===== config.mk =====
export PLATFORM = asap7
export DESIGN_NAME = cubic_interp_engine
export DESIGN_NICKNAME = d
export VERILOG_FILES = /design/src/rtl/cubic_interp_engine.sv
export SDC_FILE = /design/constraint.sdc
export NUM_CORES = 2
export LEC_CHECK = 0
export BUFFER_PORTS_ARGS = -buffer_cell BUFx2_ASAP7_75t_R
export CORE_UTILIZATION = 55
export CORNER = BC
export CTS_BUF_LIST = BUFx4_ASAP7_75t_R BUFx8_ASAP7_75t_R BUFx16f_ASAP7_75t_R
export CTS_CLUSTER_DIAMETER = 40
export DETAILED_ROUTE_END_ITERATION = 6
export GPL_TIMING_DRIVEN = 0
export PLACE_DENSITY = 0.73
export SLEW_MARGIN = 15
export SYNTH_ARGS = -nofsm -noshare
export SYNTH_HDL_FRONTEND = slang
export SYNTH_SLANG_ARGS = --single-unit

===== constraint.sdc =====
# times in ps, capacitances in fF
create_clock -name clk -period 2770 [get_ports clk]
set_clock_uncertainty 20 [all_clocks]
set_input_delay 138.5 -clock clk [delete_from_list [all_inputs] [get_ports clk]]
set_output_delay 138.5 -clock clk [all_outputs]
set_load 0.5 [all_outputs]

===== src/rtl/cubic_interp_engine.sv =====
// cubic_interp_engine
// Collects groups of four pixel samples P(-1), P(0), P(1), P(2) over a
// valid/ready input stream, then evaluates either a Catmull-Rom cubic or a
// linear interpolation at fraction x = frac / 2^FW. The result is rounded
// half-up (floor(v + 0.5)) and saturated to [0, 2^PW-1].
//
// Handshake semantics (both sides): a beat transfers on a rising edge where
// valid and ready are both 1. A producer holds its data stable while valid=1
// and ready=0; ready never depends combinationally on valid.
//
// Ports:
//   clk          clock, all state changes on the rising edge
//   rst          synchronous active-high reset
//   in_valid     input sample valid
//   in_ready     engine accepts a sample this cycle (registered)
//   in_pix       sample value, unsigned PW bits
//   in_frac      fraction, unsigned Q0.FW, captured with P(-1) only
//   mode         0 = Catmull-Rom cubic, 1 = linear, captured with P(-1) only
//   out_valid    result available (registered)
//   out_ready    consumer accepts result
//   out_pix      rounded, saturated result (registered)
//   o_dbg_state  current FSM state (0 = LOAD, 1 = CALC, 2 = OUT)
module cubic_interp_engine #(
  parameter int PW = 8,
  parameter int FW = 8
) (
  input  logic          clk,
  input  logic          rst,
  input  logic          in_valid,
  output logic          in_ready,
  input  logic [PW-1:0] in_pix,
  input  logic [FW-1:0] in_frac,
  input  logic          mode,
  output logic          out_valid,
  input  logic          out_ready,
  output logic [PW-1:0] out_pix,
  output logic [1:0]    o_dbg_state
);

  // The whole polynomial is scaled by 2^(3*FW+1) so every term is an exact
  // integer: the 1/2 factor plus x^3 = f^3 / 2^(3*FW). NW leaves headroom
  // for the largest coefficient (|B| <= 6*(2^PW-1)) times f^2 shifted by FW.
  localparam int NW = PW + 3*FW + 6;
  localparam int SH = 3*FW + 1;

  localparam logic signed [NW-1:0] HALF = {{(NW-1){1'b0}}, 1'b1} << (SH-1);
  localparam logic signed [NW-1:0] MAXV = {{(NW-PW){1'b0}}, {PW{1'b1}}};

  typedef enum logic [1:0] {LOAD = 2'd0, CALC = 2'd1, OUT = 2'd2} state_t;

  state_t        r_state;
  logic [1:0]    r_idx;
  logic [PW-1:0] r_pm1, r_p0, r_p1, r_p2;
  logic [FW-1:0] r_frac;
  logic          r_mode;
  logic          r_in_ready;
  logic          r_out_valid;
  logic [PW-1:0] r_out_pix;

  logic signed [NW-1:0] w_pm1, w_p0, w_p1, w_p2, w_f, w_f2, w_f3;
  logic signed [NW-1:0] w_a, w_b, w_c;
  logic signed [NW-1:0] w_cubic, w_lin, w_num, w_rnd;
  logic [PW-1:0]        w_sat;

  assign w_pm1 = {{(NW-PW){1'b0}}, r_pm1};
  assign w_p0  = {{(NW-PW){1'b0}}, r_p0};
  assign w_p1  = {{(NW-PW){1'b0}}, r_p1};
  assign w_p2  = {{(NW-PW){1'b0}}, r_p2};
  assign w_f   = {{(NW-FW){1'b0}}, r_frac};
  assign w_f2  = w_f * w_f;
  assign w_f3  = w_f2 * w_f;

  // A = P1 - Pm1, B = 2Pm1 - 5P0 + 4P1 - P2, C = -Pm1 + 3P0 - 3P1 + P2
  assign w_a = w_p1 - w_pm1;
  assign w_b = (w_pm1 <<< 1) - ((w_p0 <<< 2) + w_p0) + (w_p1 <<< 2) - w_p2;
  assign w_c = ((w_p0 <<< 1) + w_p0) - ((w_p1 <<< 1) + w_p1) + w_p2 - w_pm1;

  assign w_cubic = (w_p0 <<< SH) + ((w_f * w_a) <<< (2*FW))
                 + ((w_f2 * w_b) <<< FW) + (w_f3 * w_c);
  assign w_lin   = (w_p0 <<< SH) + ((w_f * (w_p1 - w_p0)) <<< (2*FW+1));
  assign w_num   = r_mode ? w_lin : w_cubic;

  // Arithmetic shift gives floor semantics for negative intermediates.
  assign w_rnd = (w_num + HALF) >>> SH;

  always_comb begin
    w_sat = w_rnd[PW-1:0];
    if (w_rnd < 0)         w_sat = '0;
    else if (w_rnd > MAXV) w_sat = '1;
  end

  always_ff @(posedge clk) begin
    if (rst) begin
      r_state     <= LOAD;
      r_idx       <= 2'd0;
      r_pm1       <= '0;
      r_p0        <= '0;
      r_p1        <= '0;
      r_p2        <= '0;
      r_frac      <= '0;
      r_mode      <= 1'b0;
      r_in_ready  <= 1'b1;
      r_out_valid <= 1'b0;
      r_out_pix   <= '0;
    end else begin
      unique case (r_state)
        LOAD: begin
          if (in_valid && r_in_ready) begin
            unique case (r_idx)
              2'd0: begin
                r_pm1  <= in_pix;
                r_frac <= in_frac;
                r_mode <= mode;
              end
              2'd1: r_p0 <= in_pix;
              2'd2: r_p1 <= in_pix;
              2'd3: r_p2 <= in_pix;
              default: ;
            endcase
            if (r_idx == 2'd3) begin
              r_idx      <= 2'd0;
              r_in_ready <= 1'b0;
              r_state    <= CALC;
            end else begin
              r_idx <= r_idx + 2'd1;
            end
          end
        end
        CALC: begin
          r_out_pix   <= w_sat;
          r_out_valid <= 1'b1;
          r_state     <= OUT;
        end
        OUT: begin
          if (out_ready) begin
            r_out_valid <= 1'b0;
            r_in_ready  <= 1'b1;
            r_state     <= LOAD;
          end
        end
        default: begin
          r_state     <= LOAD;
          r_idx       <= 2'd0;
          r_in_ready  <= 1'b1;
          r_out_valid <= 1'b0;
        end
      endcase
    end
  end

  assign in_ready    = r_in_ready;
  assign out_valid   = r_out_valid;
  assign out_pix     = r_out_pix;
  assign o_dbg_state = r_state;

endmodule


==> flow_summary_export.csv <==
group,metric,value,unit
outcome,status,"complete, no violations",
timing,clock.fmax,535,MHz
yosys,ys_top_cells_by_area,"FAx1 29%, XNOR2x2 10%, INVx1 9.3%, NOR2x1 6.6%, AND2x2 6.1%",
die,die_w,30.5,µm
yosys,synth_top_area_share,29.2,%
placement,gp_congestion,0.672,
placement,dp_hpwl,9550,µm
yosys,synth_top_cell_by_area,"FAx1",
placement,port_buffers,32,
worst_setup_path,timing.critical_path.mode_cell,"FAx1",
worst_setup_path,crit_arrival,1890,ps
die,core,807,µm²
yosys,ys_types,49,
finish,fin_nets,4740,
global_routing,grt_pass1_vias,30100,
yosys,synth_top_cells_by_count,"948 x INVx1, 640 x FAx1, 336 x NOR2x1",
timing,relSlewSlack,41.4,%
worst_setup_path,endpoint_kind,"flip-flop",
worst_setup_path,slowest_delay,80,ps
timing,setup_tns,0,ps
yosys,ys.flop_type,"DFFHQNx1",
timing,fin_crit_sh,67.5,%
min_path,hold_class,"flip-flop to flip-flop",
yosys,synth_seq_cells,55,
drt,vias_per_cell,7.49,
die,pin_count,33,
min_path,min_from,"out_valid",
yosys,synth.most_common_cell,"INVx1",
yosys,syn-num-nets,4701,
clock_network,cts_tree,"built",
drt,detail_route.wl_per_cell,2.56,µm
global_routing,grt_usage,14.6,%
global_routing,overflow,0,
worst_setup_path,crit_path_start,"r_frac[0]",
drt,drt_wl_total,11100,µm
yosys,synthArstFlopShare,0,%
clock_network,cts_max_level,2,
worst_setup_path,required,2791,ps
drt,via_count,32500,
global_routing,grt_start_max_net_pins,21,
timing,rsz0062_at_grt,"false",
clock_network,cts_resized,0,
clock_network,cts_inserted_buffers,5,
clock_network,clock_latency,43,ps
clock_network,clk_path_buf_depth,2,
worst_setup_path,critPathMaxFanout,10,
finish,drive_gt1_share,36.8,%
timing,min_period,1869,ps
flow_run,max_cap_violations,0,
drt,drt_first_pass_iters,6,
drt,drt-initial-drc-count,892,
die,die_height,30.5,µm
die,start_util,55.4,%
drt,detail-route-antenna-nets,0,
timing,setup_viol,0,
worst_setup_path,worstSetupPathType,"flip-flop to flip-flop",
drt,drc,0,
die,dieArea,930,µm²
yosys,synth_area,447,µm²
finish,n_fill_cell,4522,
timing,hold_viol,0,
clock_network,cts.sinks,55,
timing,final_max_slew_viol_count,0,
clock_network,cts_hold_buf,0,
worst_setup_path,startpoint_type,"flip-flop",
finish,regArea,16.0,µm²
yosys,yosysSeqAreaShare,3.59,%
clock_network,postCtsSetupRepairBufs,0,
clock_network,cts.reportedPaths.clkPinSlew,17,ps
clock_network,cts-root-buf,"BUFx8",
finish,synthToLayoutAreaGrowth,2.57,%
yosys,syn_inst,4040,
die,row_count,105,
yosys,yosysWarnings,1,
yosys,synth_area_per_cell,0.111,µm²
global_routing,grt_pass1_wl,16900,µm
finish,antenna_cells,0,
timing,worst_slew_pin_slew,188,ps
finish,multiInputGateArea,374,µm²
worst_setup_path,slowest_stage,"FAx1",
worst_setup_path,r2r_start,"r_frac[0]",
==> placed cells by master, fill, tap and decap left out, types with 6 or more instances in the layout <==
| cell | count |
|---|---|
| OA21x2 | 73 |
| NOR3x1 | 6 |
| AO211x2 | 6 |
| AOI211x1 | 17 |
| AND2x2 | 313 |
| DFFHQNx1 | 55 |
| OA22x2 | 12 |
| INVx1 | 948 |
| MAJx2 | 140 |
| OA31x2 | 7 |
| AO221x1 | 15 |
| XOR2x2 | 122 |
| OAI22x1 | 6 |
| AOI21x1 | 13 |
| OA211x2 | 88 |
| OR2x2 | 185 |
| FAx1 | 640 |
| AO32x1 | 15 |
| NOR2x1 | 336 |
| AND3x1 | 72 |
| AND4x1 | 15 |
| NAND2x1 | 158 |
| AO21x1 | 126 |
| AO22x1 | 8 |
| OAI21x1 | 35 |
| BUFx2 | 234 |
| OR4x1 | 12 |
| XNOR2x2 | 290 |
| OR3x1 | 72 |
| NAND3x1 | 7 |
| AOI22x1 | 9 |
==> state kept, by name, summed over array words and instances, names as in the netlist, 2 cells and up <==
register / count
o_dbg_state: 2
out_pix: 8
r_frac: 8
r_idx: 2
r_p0: 8
r_p1: 8
r_p2: 8
r_pm1: 8
==> critical path: cells and delay by family, from the launching register on <==
family                   cells  cell delay [ps]
buffers and inverters       15              313
flip-flops                   1               44
adder cells (fa/ha/maj)     22              782
XOR/XNOR                     5              150
AO/OA/AOI/OAI                9              195
AND/OR/NAND/NOR             14              341
==> through the flow <==
stage               cell area (µm²)  hold slack [ps]  worst slack [ps]  cells  utilization (%)
floorplan                       447             20.2              1083   4040                -
global placement                457             22.1               927   4335             56.6
detailed placement              457             22.5               914   4335             56.6
CTS                             458             22.8               918   4343             56.8
global route                    458             25.6               852   4343             56.8
finish                          458             23.3               901   4343             56.8
==> metal layers <==
metal	GRT usage (%)	wire length [µm]	share of wire [%]
M5	1.51	199	1.8
M3	30.8	5650	51
M6	0	9	0.081
M4	5.00	1870	17
M7	0	0	0
M2	33.4	3370	30
==> path summary, 6_finish.rpt <==
check               endpoint  slack (ps)  cells past startpoint
setup / recovery  out_pix[1]         901                     65
hold / removal     out_valid          23                      1
setup reg to reg  out_pix[1]         901                     65
hold reg to reg    out_valid          23                      1
==> cell type report <==
cell class | instances | share of cell area (%)
inverters | 948 | 9.05
plain buffers | 208 | 3.35
flip-flops and latches | 55 | 3.50
multi-input cells | 2829 | 81.6
clock inverters | 3 | 0.130
well taps | 263 | 1.67
clock buffers | 5 | 0.191
repair buffers | 32 | 0.509
==> logic make-up (layout without fill, tap and decap cells) <==
logic type | after synthesis | after routing | synth area share (%)
flip-flops | 55 | 55 | 3.59
AND/OR/NAND/NOR | 1189 | 1189 | 23.8
adder cells (fa/ha/maj) | 780 | 780 | 33.4
buffers and inverters | 1156 | 1196 | 12.7
XOR/XNOR | 414 | 414 | 14.9
AO/OA/AOI/OAI | 446 | 446 | 11.7
Power is left out: the tool's default activity adds up to more than one toggle a clock period on the data nets, which glitch-free logic cannot reach.
